==> src/rtl/alu_arbiter.sv <==
// rtl/alu_arbiter.sv - two-requester arbiter in front of one shared combinational ALU
// Accepts one operation at a time, drives the ALU from registers, and returns the captured result to the owner.
module alu_arbiter #(
    parameter int FIXED_PRIO = 0
) (
    input  logic        clk,
    input  logic        rst,
    input  logic        req0_valid,
    output logic        req0_ready,
    input  logic [15:0] req0_in1,
    input  logic [15:0] req0_in2,
    input  logic [2:0]  req0_mode,
    input  logic        req1_valid,
    output logic        req1_ready,
    input  logic [15:0] req1_in1,
    input  logic [15:0] req1_in2,
    input  logic [2:0]  req1_mode,
    output logic [15:0] alu_in1,
    output logic [15:0] alu_in2,
    output logic [2:0]  alu_mode,
    input  logic [15:0] alu_out,
    input  logic [15:0] alu_flags,
    output logic        rsp0_valid,
    input  logic        rsp0_ready,
    output logic [15:0] rsp0_data,
    output logic [15:0] rsp0_flags,
    output logic        rsp1_valid,
    input  logic        rsp1_ready,
    output logic [15:0] rsp1_data,
    output logic [15:0] rsp1_flags,
    output logic        busy
);

    typedef enum logic [1:0] {
        IDLE = 2'd0,
        EXEC = 2'd1,
        RESP = 2'd2
    } state_t;

    state_t state;
    logic   rr;
    logic   owner;
    logic   grant0;
    logic   grant1;
    logic   owner_rsp_ready;

    // Requester 1 wins a tie only in round-robin mode when the pointer names it.
    always_comb begin
        grant1 = req1_valid && (!req0_valid || ((FIXED_PRIO == 0) && rr));
        grant0 = req0_valid && !grant1;
    end

    assign req0_ready      = !rst && (state == IDLE) && grant0;
    assign req1_ready      = !rst && (state == IDLE) && grant1;
    assign busy            = (state != IDLE);
    assign owner_rsp_ready = owner ? rsp1_ready : rsp0_ready;

    always_ff @(posedge clk) begin
        if (rst) begin
            state      <= IDLE;
            rr         <= 1'b0;
            owner      <= 1'b0;
            alu_in1    <= 16'h0000;
            alu_in2    <= 16'h0000;
            alu_mode   <= 3'd0;
            rsp0_valid <= 1'b0;
            rsp0_data  <= 16'h0000;
            rsp0_flags <= 16'h0000;
            rsp1_valid <= 1'b0;
            rsp1_data  <= 16'h0000;
            rsp1_flags <= 16'h0000;
        end else begin
            case (state)
                IDLE: begin
                    if (grant0) begin
                        alu_in1  <= req0_in1;
                        alu_in2  <= req0_in2;
                        alu_mode <= req0_mode;
                        owner    <= 1'b0;
                        state    <= EXEC;
                    end else if (grant1) begin
                        alu_in1  <= req1_in1;
                        alu_in2  <= req1_in2;
                        alu_mode <= req1_mode;
                        owner    <= 1'b1;
                        state    <= EXEC;
                    end
                end
                EXEC: begin
                    if (owner) begin
                        rsp1_data  <= alu_out;
                        rsp1_flags <= alu_flags;
                        rsp1_valid <= 1'b1;
                    end else begin
                        rsp0_data  <= alu_out;
                        rsp0_flags <= alu_flags;
                        rsp0_valid <= 1'b1;
                    end
                    state <= RESP;
                end
                RESP: begin
                    if (owner_rsp_ready) begin
                        rsp0_valid <= 1'b0;
                        rsp1_valid <= 1'b0;
                        rr         <= ~owner;
                        state      <= IDLE;
                    end
                end
                default: state <= IDLE;
            endcase
        end
    end

endmodule

==> config.mk <==
export PLATFORM = asap7
export DESIGN_NAME = alu_arbiter
export DESIGN_NICKNAME = d
export VERILOG_FILES = /design/src/rtl/alu_arbiter.sv
export SDC_FILE = /design/constraint.sdc
export NUM_CORES = 1
export LEC_CHECK = 0
export BUFFER_PORTS_ARGS = -buffer_cell BUFx4_ASAP7_75t_R
export CORE_ASPECT_RATIO = 1.25
export CORE_MARGIN = 1
export CORE_UTILIZATION = 54
export CORNER = BC
export DETAILED_ROUTE_END_ITERATION = 16
export GPL_TIMING_DRIVEN = 0
export PLACE_DENSITY = 0.87
export SKIP_CTS_REPAIR_TIMING = 1
export SLEW_MARGIN = 30
export SYNTH_ARGS = -nofsm -noshare
export SYNTH_HDL_FRONTEND = slang
export SYNTH_SLANG_ARGS = --single-unit
==> constraint.sdc <==
# times in ps, capacitances in fF
create_clock -name clk -period 400 [get_ports clk]
set_input_delay 80 -clock clk [delete_from_list [all_inputs] [get_ports clk]]
set_output_delay 80 -clock clk [all_outputs]
set_load 1 [all_outputs]
==> asap7_excerpts/config.mk <==
# Some lines of asap7/config.mk
# The design's config.mk overrides what is set with ?=.
export DONT_USE_CELLS          = *x1p*_ASAP7* *xp*_ASAP7*
export DONT_USE_CELLS          += SDF* ICG*
export IO_PLACER_H             ?= M4
export IO_PLACER_V             ?= M5
export PLACE_DENSITY ?= 0.60
export MIN_ROUTING_LAYER       ?= M2
export MIN_CLK_ROUTING_LAYER   ?= M4
export MAX_ROUTING_LAYER       ?= M7
==> asap7_excerpts/tech.lef <==
# Some lines of asap7/lef/asap7_tech_1x_201209.lef
LAYER M1
  TYPE ROUTING ;
  DIRECTION VERTICAL ;
  PITCH 0.036 ;
  WIDTH 0.018 ;
END M1
LAYER M2
  TYPE ROUTING ;
  DIRECTION HORIZONTAL ;
  WIDTH 0.018 ;
  PITCH 0.045 0.036 ;
END M2
LAYER M3
  TYPE ROUTING ;
  DIRECTION VERTICAL ;
  PITCH 0.036 ;
  WIDTH 0.018 ;
END M3
LAYER M4
  TYPE ROUTING ;
  DIRECTION HORIZONTAL ;
  PITCH 0.048 ;
  WIDTH 0.024 ;
END M4
LAYER M5
  TYPE ROUTING ;
  DIRECTION VERTICAL ;
  PITCH 0.048 ;
  WIDTH 0.024 ;
END M5
LAYER M6
  TYPE ROUTING ;
  DIRECTION HORIZONTAL ;
  PITCH 0.064 ;
  WIDTH 0.032 ;
END M6
LAYER M7
  TYPE ROUTING ;
  DIRECTION VERTICAL ;
  PITCH 0.064 ;
  WIDTH 0.032 ;
  TYPE ROUTING ;
  DIRECTION VERTICAL ;
END M7
# Some lines of asap7/lef/asap7sc7p5t_28_R_1x_220121a.lef
SITE asap7sc7p5t
  CLASS CORE ;
  SIZE 0.054 BY 0.270 ;
END asap7sc7p5t
==> asap7_excerpts/setRC.tcl <==
# Some lines of asap7/setRC.tcl
# Resistance in kohm and capacitance in fF, per um of wire. Final timing uses extracted values instead.
set_layer_rc -layer M2 -resistance 4.62311E-02 -capacitance 1.84542E-01
set_layer_rc -layer M3 -resistance 3.63251E-02 -capacitance 1.53955E-01
set_layer_rc -layer M4 -resistance 2.03083E-02 -capacitance 1.89434E-01
set_layer_rc -layer M5 -resistance 1.93005E-02 -capacitance 1.71593E-01
set_layer_rc -layer M6 -resistance 1.18619E-02 -capacitance 1.76146E-01
set_layer_rc -layer M7 -resistance 1.25311E-02 -capacitance 1.47030E-01
set_wire_rc -signal -resistance 3.23151E-02 -capacitance 1.73323E-01
set_wire_rc -clock -resistance 5.13971E-02 -capacitance 1.44549E-01
==> asap7_excerpts/cells.lib <==
/* Parts of the Liberty data used for synthesis and timing (excerpt, values as in the source). It
   holds, for a selection of cell families, the type with the most instances after synthesis of the
   first run. Some cells of the worst setup path after synthesis of the first run are included. Some
   of that path's arcs have their delay table, with only the index points near the path's slews and
   loads. All files have the units and conditions of the first. Everything else is left out. */
/* asap7/lib/NLDM/asap7sc7p5t_INVBUF_RVT_FF_nldm_220122.lib.gz */
library (asap7sc7p5t_INVBUF_RVT_FF_nldm_211120) {
  delay_model : table_lookup;
  capacitive_load_unit (1,ff);
  leakage_power_unit : "1pW";
  time_unit : "1ps";
  voltage_unit : "1V";
  input_threshold_pct_fall : 50;
  input_threshold_pct_rise : 50;
  nom_temperature : 0;
  nom_voltage : 0.77;
  output_threshold_pct_fall : 50;
  output_threshold_pct_rise : 50;
  slew_lower_threshold_pct_fall : 10;
  slew_lower_threshold_pct_rise : 10;
  slew_upper_threshold_pct_fall : 90;
  slew_upper_threshold_pct_rise : 90;
  operating_conditions (PVT_0P77V_0C) {
    process : 1;
    temperature : 0;
    voltage : 0.77;
  }
  lu_table_template (delay_template_7x7_x1) {
    variable_1 : input_net_transition;
    variable_2 : total_output_net_capacitance;
  }
  cell (BUFx3_ASAP7_75t_R) {
    area : 0.08748;
    pin (Y) {
      direction : output;
      function : "A";
      timing () {
        related_pin : "A";
        timing_sense : positive_unate;
        timing_type : combinational;
        cell_fall (delay_template_7x7_x1) {
          index_1 ("5, 10");
          index_2 ("1.44, 2.88, 5.76");
          values ( \
            "12.1753, 13.7857, 16.5021", \
            "13.7892, 15.4008, 18.1104" \
          );
        }
      }
    }
    pin (A) {
      direction : input;
      capacitance : 0.693513;
      rise_capacitance : 0.693366;
      fall_capacitance : 0.693513;
    }
  }
  cell (INVx1_ASAP7_75t_R) {
    area : 0.04374;
    leakage_power () {
      value : 32.6162;
    }
    pin (Y) {
      direction : output;
      function : "!A";
      timing () {
        related_pin : "A";
        timing_sense : negative_unate;
        timing_type : combinational;
        cell_fall (delay_template_7x7_x1) {
          index_1 ("5, 10");
          index_2 ("1.44, 2.88");
          values ( \
            "6.37879, 9.72935", \
            "7.93671, 11.3697" \
          );
        }
      }
    }
    pin (A) {
      direction : input;
      capacitance : 0.683716;
      rise_capacitance : 0.683678;
      fall_capacitance : 0.683716;
    }
  }
}
/* asap7/lib/NLDM/asap7sc7p5t_OA_RVT_FF_nldm_211120.lib.gz */
library (asap7sc7p5t_OA_RVT_FF_nldm_211120) {
  lu_table_template (delay_template_7x7_x1) {
    variable_1 : input_net_transition;
    variable_2 : total_output_net_capacitance;
  }
  cell (OA21x2_ASAP7_75t_R) {
    area : 0.10206;
    pin (Y) {
      direction : output;
      function : "(A1 * B) + (A2 * B)";
      timing () {
        related_pin : "A2";
        timing_sense : positive_unate;
        timing_type : combinational;
        cell_fall (delay_template_7x7_x1) {
          index_1 ("10, 20");
          index_2 ("1.44, 2.88");
          values ( \
            "18.2879, 20.7219", \
            "21.2878, 23.7336" \
          );
        }
      }
    }
    pin (A1) {
      direction : input;
      capacitance : 0.618357;
      rise_capacitance : 0.61012;
      fall_capacitance : 0.618357;
    }
    pin (A2) {
      direction : input;
      capacitance : 0.64849;
      rise_capacitance : 0.64849;
      fall_capacitance : 0.648421;
    }
    pin (B) {
      direction : input;
      capacitance : 0.636321;
      rise_capacitance : 0.636321;
      fall_capacitance : 0.629252;
    }
  }
}
/* asap7/lib/NLDM/asap7sc7p5t_SIMPLE_RVT_FF_nldm_211120.lib.gz */
library (asap7sc7p5t_SIMPLE_RVT_FF_nldm_250407) {
  lu_table_template (delay_template_7x7) {
    variable_1 : input_net_transition;
    variable_2 : total_output_net_capacitance;
  }
  cell (AND2x2_ASAP7_75t_R) {
    area : 0.08748;
    pin (Y) {
      direction : output;
      function : "(A * B)";
      timing () {
        related_pin : "A";
        timing_sense : positive_unate;
        timing_type : combinational;
        cell_fall (delay_template_7x7) {
          index_1 ("10, 20, 40");
          index_2 ("1.44, 2.88");
          values ( \
            "16.4898, 18.7461", \
            "19.8157, 22.0731", \
            "25.0816, 27.4386" \
          );
        }
      }
    }
    pin (A) {
      direction : input;
      capacitance : 0.565527;
      rise_capacitance : 0.565527;
      fall_capacitance : 0.554236;
    }
    pin (B) {
      direction : input;
      capacitance : 0.577011;
      rise_capacitance : 0.576139;
      fall_capacitance : 0.577011;
    }
  }
  cell (NAND2x1_ASAP7_75t_R) {
    area : 0.08748;
    cell_leakage_power : 73.0228;
    leakage_power () {
      value : 73.0228;
    }
    pin (Y) {
      direction : output;
      function : "(!A) + (!B)";
    }
    pin (A) {
      direction : input;
      capacitance : 1.07898;
      rise_capacitance : 1.07898;
      fall_capacitance : 1.04531;
    }
    pin (B) {
      direction : input;
      capacitance : 1.08055;
      rise_capacitance : 1.07894;
      fall_capacitance : 1.08055;
    }
  }
}
/* asap7/lib/NLDM/asap7sc7p5t_SEQ_RVT_FF_nldm_220123.lib */
library (asap7sc7p5t_SEQ_RVT_FF_nldm_220123) {
  cell (DFFHQNx1_ASAP7_75t_R) {
    area : 0.2916;
    leakage_power () {
      value : 150.698;
    }
    pin (QN) {
      direction : output;
      function : "IQN";
    }
    pin (CLK) {
      direction : input;
      capacitance : 0.52201;
      rise_capacitance : 0.517449;
      fall_capacitance : 0.52201;
    }
    pin (D) {
      direction : input;
      capacitance : 0.62135;
      rise_capacitance : 0.62135;
      fall_capacitance : 0.619256;
    }
    ff (IQN,IQNN) {
      clocked_on : "CLK";
      next_state : "!D";
    }
  }
}
---- Use of the excerpt's cells after synthesis of the first run ----
instances and area
  cell                           count  total area (µm²)
  INVx1                          106    4.636
  DFFHQNx1                       105    30.618
  NAND2x1                        70     6.124
  AND2x2                         37     3.237
  BUFx3                          4      0.350
  OA21x2                         3      0.306
  types not in the excerpt (16)  219    23.430
  total                          544    68.701

---- Worst setup path after synthesis of the first run, arc by arc ----
No wires, ideal clock.
start of the path
  path type ............................... input to output
  arrival at the input port ............... 80.0 ps
arcs
  cell    timing arc  transitions  input transition (ps)  fanout  load capacitance (fF)  arc delay (ps)  arrival at the output (ps)
  INVx1   A->Y        rise->fall   0.0                    3       2.34                   6.9             86.9
  OA21x2  A2->Y       fall->fall   12.1                   1       0.69                   17.7            104.5
  BUFx3   A->Y        fall->fall   6.7                    9       5.53                   16.9            121.4
  BUFx2   A->Y        fall->fall   12.4                   10      6.26                   22.4            143.8
  AND2x2  A->Y        fall->fall   18.5                   1       1.00                   18.6            162.4
at the end point
  data arrival time ....................... 162.4 ps
  data required time ...................... 320.0 ps
  path slack .............................. 157.6 ps

==> results of run 1 <==
-- worst register-to-register path, delay by kind of cell (launching register included) --
| kind | cells | stage delay, ps |
|---|---|---|
| AO/OA/AOI/OAI | 1 | 20 |
| buffers and inverters | 3 | 53 |
| flip-flops | 1 | 55 |
| AND/OR/NAND/NOR | 2 | 39 |
-- metal layers --
layer  GRT usage [%]  vias to the layer above  wire, um
M1                 -                     2187         -
M2             21.36                     2765       553
M3             21.47                      395       733
M4             7.610                      105       234
M5             4.060                        0        85
M6                 0                        0         0
M7                 0                        -         0
-- worst paths after layout --
kind	startpoint	endpoint	slack, ps
setup / recovery	req1_valid	req0_ready	112
hold / removal	rsp1_valid	rsp1_valid	42
setup reg to reg	state[1]	rsp0_data[13]	226
hold reg to reg	rsp1_valid	rsp1_valid	42
-- cell usage after synthesis --
library cell  count
INVx1           106
DFFHQNx1        105
NAND2x1          70
OA211x2          67
AO21x1           38
AND2x2           37
NOR2x1           33
OA22x2           32
BUFx2            26
BUFx6f            8
BUFx3             4
AND3x1            3
OA21x2            3
OR3x1             3
AOI211x1          2
AO21x2            1
AO33x2            1
AOI21x1           1
BUFx4f            1
INVx2             1
NAND2x2           1
OAI21x1           1
-- sequential cells by signal (all words and copies together), names as in the netlist, 2 cells and up --
name and flops:
alu_in1 16, alu_in2 16, alu_mode 3, rsp0_data 16, rsp0_flags 16, rsp1_data 16
rsp1_flags 16, state 2
-- power by group --
part           internal (mW)  leakage (nW)  switching, mW
Clock                  0.115          1.71          0.141
Sequential             0.456          17.0         0.0308
Combinational          0.186          42.0          0.110
Total                  0.757          60.7          0.281
-- metrics by stage --
step           cell area [um2]  hold slack, ps  setup WS (ps)
2_1_floorplan            68.70           39.17          157.6
3_3_place_gp             92.82           40.73          114.1
3_5_place_dp             92.82           41.06          113.2
4_1_cts                  94.86           41.82          112.1
5_1_grt                  94.86           44.51          106.6
6_report                 94.86           42.02          112.0
-- layout make-up --
cell class | instances | area (um2)
Tap cell | 92 | 2.683
Buffer | 39 | 3.528
Fill cell | 695 | 29.89
Multi-Input combinational cell | 293 | 29.86
Clock inverter | 4 | 0.3791
Sequential cell | 105 | 30.62
Timing Repair Buffer | 210 | 21.43
Clock buffer | 12 | 1.662
Inverter | 107 | 4.695
-- cells by family (layout without fill, tap and decap cells) --
| logic type | after synthesis | after routing | synth area share, % |
|---|---|---|---|
| compound gates | 146 | 146 | 24.66 |
| buf+inv | 146 | 372 | 11.97 |
| flops | 105 | 105 | 44.57 |
| simple gates | 147 | 147 | 18.80 |
==> out/metrics.cfg, run 1 <==
[cells_and_area]
layout_common_cells=BUFx4, INVx1, DFFHQNx1
num_antenna_cells=0
syn_to_final_growth_pct=38.07
final_common_cell=BUFx4
final_cells=862
utilization_pct=76.04
fin_nets=873
drive_gt1_share_pct=52.99

[cts]
h-tree-depth=3
cts.sinks=105
cts_tree=built
numCtsBuffers=9
clock_latency_ps=49
clock_path_buffers=2
root_buffer=BUFx4
clk_pin_slew_worst_paths_ps=22

[timing]
fin_crit_sh_pct=72.00
period_minus_slack_ps=288.0
drv_slew=0
finalHoldViolations=0
setup_violations=0
tightest_slew_ps=47.00
skew_ps=3.023
slew_headroom_pct=85.31
rsz0062_at_grt=false
fin_tns_setup_ps=0
fmax_mhz=3472

[synthesis]
ys_types=22
synth_area_um2=68.70
synth_top_area_cell=DFFHQNx1
yosys_warnings=1
syn_nets=652
avgSynthCellArea_um2=0.1263
synth_top_area_share_pct=44.57
synthCells=544
yosysSeqAreaShare_pct=44.57
ys_ff_latch=105
synth_area_leaders=DFFHQNx1, OA211x2, NAND2x1, OA22x2, INVx1

[min_path]
holdCritPathClass=flop to flop
min_path_cells=1

[placement]
place_hpwl_mm=1.298
placed_cells=846
io_buffers=210
place_congestion=0.5563

[worst_setup_path]
cp-start-kind=input port
crit_slowest_cell=BUFx2
cp_top_family=buffers and inverters
worstPathBufferInverterCount=5
critical_path_required_ps=320
cp-end-kind=output pin
cp_data_arrival_time_ps=208
cp_max_fo=10
crit_type=input port to output pin
path_depth=7
reg2reg_depth=6
cp_cell_sequence=BUFx4 -> INVx1 -> OA21x2 -> BUFx3 -> BUFx2 -> AND2x2 -> BUFx4
cpMostUsedCell=BUFx4
cp_slowest_stage_delay_ps=25

[grt]
grt_pass1_vias=5512
grt_usage_pct=11.09
grt_overflow=0
grt_max_degree=18
grt_pass1_wl_mm=2.559

[power_and_ir_drop]
finalPower_mw=1.038
ir_drop_v=0.005026
p_leak_nw=60.73
p_per_area_nw_per_um2=10950

[die]
core_um2=124.7
initial_utilization_pct=55.07
design.die.area_um2=176.6
die_w_um=12.09
ios=212
die_h_um=14.61
rows=46

[drt]
postRouteAntennaNets=0
drcViolationCount=0
route.vias.total=5452
wirelength_mm=1.607
drtIter0Drc=71
viasPerCell=6.325
wl_per_cell_um=1.864
drt-pass1-iter-count=3

[status]
status=finished clean

[run]
max_cap_viol_count=0

No activity file was read; power rests on OpenSTA's default activity.
==> inputs of run 2 (changes only) <==
CORE_UTILIZATION = 50   (was 54)
PLACE_DENSITY = 0.82   (was 0.87)
clock period = 265 ps   (was 400 ps; I/O delays follow)
==> run 2 against run 1 <==
  * Cell area rose by 0.58%
  * Sequential power rose by 51%
  * Worst setup slack got worse by 100 ps
  * Via count fell by 1.1%
  * Highest routed layer unchanged
  * Largest power group unchanged
==> out/metrics.cfg, run 2 (synthesis results as in run 1) <==
[timing]
setup_violations=0  ; unchanged
period_minus_slack_ps=255.1
fin_crit_sh_pct=96.27
tightest_slew_ps=47.85  ; +0.8556 ps
holdWs_ps=25.45  ; -16.57 ps
layout_setup_ws_ps=9.881  ; -102.1 ps
fmax_mhz=3920
drv_slew=0  ; unchanged
slew_headroom_pct=85.05  ; -0.27 points
fin_tns_setup_ps=0  ; unchanged
finalHoldViolations=0  ; unchanged
skew_ps=3.089  ; +0.06614 ps
rsz0062_at_grt=false

[cts]
clock_latency_ps=49  ; about the same
root_buffer=BUFx4
clk_pin_slew_worst_paths_ps=25  ; +3 ps
cts.sinks=105  ; unchanged
numCtsBuffers=9  ; unchanged
cts_tree=built
clock_path_buffers=2  ; unchanged
h-tree-depth=3  ; unchanged

[die]
die_w_um=12.48  ; +3.3%
die_h_um=15.11  ; +3.4%
design.die.area_um2=188.6  ; +6.8%
rows=48  ; +4.3%
core_um2=135.1  ; +8.3%
ios=212  ; unchanged
initial_utilization_pct=50.86  ; -4.2 points

[grt]
busiest_layer=M2
grtUsagem2_pct=20.39  ; -0.97 points
grt_pass1_wl_mm=2.535  ; -0.94%
grt_max_degree=18  ; unchanged
grt_pass1_vias=5429  ; -1.5%
grt_usage_pct=10.43  ; -0.66 points
grt_overflow=0  ; unchanged
grt_use_m3_pct=19.73  ; -1.7 points
grt_use_m4_pct=7.762  ; +0.15 points

[placement]
pre_cts_ws_ps=32.03  ; -81.18 ps
io_buffers=210  ; unchanged
place_hpwl_mm=1.311  ; +0.99%
place_congestion=0.5680  ; +2.1%

[power_and_ir_drop]
finalPower_mw=1.550  ; +49%
p_leak_nw=60.82  ; +0.15%
p_per_area_nw_per_um2=16240  ; +48%
ir_drop_v=0.008371  ; +67%

[worst_setup_path]
cp_top_family=buffers and inverters
cp_cell_sequence=OA21x2 -> BUFx3 -> BUFx2 -> AND2x2 -> BUFx4
crit_type=flop to output pin
cp_data_arrival_time_ps=202  ; -6 ps
critical_path_required_ps=212  ; -108 ps
crit_slowest_cell=DFFHQNx2
rr_endpoint=rsp1_flags[3]
cp-end-kind=output pin
cp-start-kind=flop
path_depth=5  ; -2
reg2reg_depth=6  ; unchanged
critPathCapture=req0_ready
worstSetupStartpoint=rr
cp_slowest_stage_delay_ps=51  ; +27 ps
worstPathBufferInverterCount=3  ; -2
r2r_start=state[1]
ff2ff_setup_slack_ps=93  ; -133 ps
cp_max_fo=10  ; unchanged

[cells_and_area]
fillCellCount=732  ; +5.3%
seq_area_um2=30.63  ; about the same
layout_common_cells=BUFx4, INVx1, DFFHQNx1
syn_to_final_growth_pct=38.88
multi_input_area_um2=29.86  ; unchanged
fin_nets=875  ; +0.23%
num_antenna_cells=0  ; unchanged
final_common_cell=BUFx4
drive_gt1_share_pct=53.24  ; +0.25 points

[drt]
drt-pass1-iter-count=4  ; +1
postRouteAntennaNets=0  ; unchanged
drcViolationCount=0  ; unchanged
route.vias.total=5391  ; -1.1%
drtIter0Drc=89  ; +25%
viasPerCell=6.211  ; -1.8%
wl_per_cell_um=1.873  ; +0.48%
wirelength_mm=1.626  ; +1.2%

[status]
status=finished clean

[run]
max_cap_viol_count=0  ; unchanged

[min_path]
min_path_cells=2  ; +1
holdCritPathClass=input port to flop

-- run 2: power by group --
part / leakage, nW / internal [mW] / switching, mW
clock: 1.51 / 0.153 / 0.213
sequential: 17.1 / 0.688 / 0.0461
combinational: 42.2 / 0.283 / 0.166
-- run 2: routing by layer --
| layer | routed length (um) | up-vias |
|---|---|---|
| M7 | 0 | - |
| M4 | 258 | 101 |
| M3 | 737 | 377 |
| M6 | 0 | 0 |
| M2 | 547 | 2722 |
| M5 | 83 | 0 |
| M1 | - | 2191 |
-- run 2: worst register-to-register path, stage by stage, from the launching register on --
cell and delay [ps]:
DFFHQNx1 55, INVx2 14, OR3x1 27, BUFx6f 19
BUFx6f 20, NAND2x1 11, OA211x2 20
-- run 2: how the worst min path moves through the flow --
stage,start,to,slack (ps)
after floorplan,rsp0_valid,rsp0_valid,39
after global placement,rsp1_valid,rsp1_valid,41
after detailed placement,rsp1_valid,rsp1_valid,41
after CTS,alu_flags[5],rsp0_flags[5],25
after global routing,alu_out[14],rsp1_data[14],24
final,alu_flags[4],rsp0_flags[4],25
-- run 2: final cells by class --
type,count,share of cell area [%]
buffer,39,3.698
clock buffer,12,1.574
clock inverter,4,0.8252
inverter,107,4.921
multi-input combinational,293,31.30
sequential,105,32.11
tap,96,2.934
timing repair buffer,212,22.65
-- run 2: per-stage QoR --
stage | util [%] | cell area (um2) | cells
after floorplan | - | 68.70 | 544
after global routing | 70.64 | 95.41 | 868
after global placement | 68.80 | 92.93 | 850
final | 70.64 | 95.41 | 868
after CTS | 70.50 | 95.22 | 866
after detailed placement | 68.80 | 92.93 | 850
==> inputs of run 3 (changes only) <==
clock period = 260 ps   (was 265 ps; I/O delays follow)
==> run 3 against run 2 <==
  * Total power rose by 1.9%
  * Routed wire length up 0.25%
  * Clock power increased by 2%
  * Largest power group unchanged
==> out/metrics.cfg, run 3 (synthesis results as in run 1) <==
[status]
status=finished clean

[cells_and_area]
fin_nets=874  ; -0.11%
fin_area_um2=95.34  ; about the same
utilization_pct=70.59  ; about the same
fillCellCount=732  ; unchanged
drive_gt1_share_pct=53.18  ; -0.061 points
final_cells=867  ; -0.12%
final_common_cell=BUFx4
layout_common_cells=BUFx4, INVx1, DFFHQNx1
syn_to_final_growth_pct=38.77  ; about the same
num_antenna_cells=0  ; unchanged

[die]
ios=212  ; unchanged
die_w_um=12.48  ; unchanged
die_h_um=15.11  ; unchanged
design.die.area_um2=188.6  ; unchanged
initial_utilization_pct=50.86  ; unchanged
rows=48  ; unchanged
core_um2=135.1  ; unchanged

[cts]
cts.sinks=105  ; unchanged
numCtsBuffers=9  ; unchanged
clk_pin_slew_worst_paths_ps=25  ; about the same
cts_tree=built
clock_latency_ps=49  ; about the same
h-tree-depth=3  ; unchanged
root_buffer=BUFx4
clock_path_buffers=2  ; unchanged

[timing]
fin_crit_sh_pct=90.96
setup_violations=0  ; unchanged
tightest_slew_ps=47.85  ; +0.0001221 ps
layout_setup_ws_ps=23.51  ; +13.63 ps
finalHoldViolations=0  ; unchanged
fmax_mhz=4228
holdWs_ps=24.41  ; -1.033 ps
period_minus_slack_ps=236.5
slew_headroom_pct=85.05  ; unchanged
skew_ps=3.058  ; -0.03115 ps
rsz0062_at_grt=false
drv_slew=0  ; unchanged
fin_tns_setup_ps=0  ; unchanged

[power_and_ir_drop]
netSwitchingFraction_pct=27.48  ; +0.031 points
internal_power_mw=1.145  ; +1.9%
combPwrFrac_pct=29.0  ; about the same
finalPower_mw=1.580  ; +1.9%
ir_drop_v=0.008535  ; +2.0%
p_switching_mw=0.4341  ; +2.0%
p_leak_nw=60.78  ; about the same
clkPwrFrac_pct=23.6  ; about the same
p_per_area_nw_per_um2=16570  ; +2.0%
seqPwrFrac_pct=47.4  ; about the same

[drt]
postRouteAntennaNets=0  ; unchanged
drcViolationCount=0  ; unchanged
viasPerCell=6.239  ; +0.45%
wl_per_cell_um=1.880  ; +0.36%
route.vias.total=5409  ; +0.33%
drt-pass1-iter-count=4  ; unchanged
wirelength_mm=1.630  ; +0.25%
drtIter0Drc=78  ; -12%

[min_path]
min_to=rsp0_flags[4]
worstHoldStart=alu_flags[4]
min_path_cells=2  ; unchanged
holdCritPathClass=input port to flop

[worst_setup_path]
crit_type=flop to output pin
reg2reg_depth=6  ; unchanged
r2r_start=state[1]
cp_max_fo=18  ; +8
ff2ff_setup_slack_ps=88  ; -5 ps
critical_path_required_ps=208  ; -4 ps
cp_data_arrival_time_ps=184  ; -18 ps
rr_endpoint=rsp1_flags[3]
cp-end-kind=output pin
cp-start-kind=flop

[placement]
io_buffers=210  ; unchanged
pre_cts_ws_ps=29.03  ; -3.000 ps
place_hpwl_mm=1.311  ; unchanged
place_congestion=0.5680  ; unchanged
placed_cells=850  ; unchanged
placed_area_um2=92.93  ; unchanged

[grt]
grt_pass1_wl_mm=2.535  ; unchanged
grt_overflow=0  ; unchanged
grt_usage_pct=10.43  ; unchanged
grt_max_degree=18  ; unchanged
grt_pass1_vias=5429  ; unchanged

[run]
max_cap_viol_count=0  ; unchanged

## run 3: cell type report
| class | instances | area, um2 | share of cell area (%) |
|---|---|---|---|
| Sequential cell | 105 | 30.63 | 32.13 |
| Multi-Input combinational cell | 293 | 29.86 | 31.32 |
| Timing Repair Buffer | 212 | 21.61 | 22.66 |
| Inverter | 107 | 4.695 | 4.924 |
| Buffer | 38 | 3.455 | 3.624 |
| Tap cell | 96 | 2.799 | 2.936 |
| Clock buffer | 12 | 1.502 | 1.575 |
| Clock inverter | 4 | 0.7873 | 0.8258 |
## run 3: critical path: stages (launching register included)
cell	delay, ps
DFFHQNx2	51
OA21x2	20
BUFx3	23
AND2x2	21
BUFx4	18
## run 3: power groups by stage
stage	Clock, mW	Combinational, mW	Sequential (mW)
CTS	0.376	0.459	0.749
floorplan	0	0.264	0.768
detailed placement	0	0.457	0.773
finish	0.373	0.458	0.749
global placement	0	0.453	0.772
global route	0.390	0.478	0.753
## run 3: worst max path at each step
stage / from / end / slack, ps / depth (start not counted)
floorplan: req1_valid / req0_ready / 74 / 5
global placement: req1_valid / req0_ready / 30 / 7
detailed placement: req1_valid / req0_ready / 29 / 7
CTS: rr / req0_ready / 1 / 5
global route: rr / req0_ready / 16 / 4
finish: rr / req0_ready / 24 / 4
## run 3: metal layers
metal	wire (um)	vias to the layer above	global-route usage (%)
M7	0	-	0
M6	0	0	0
M5	84	0	3.576
M4	259	103	7.762
M3	739	385	19.73
M2	547	2732	20.39
M1	-	2189	-
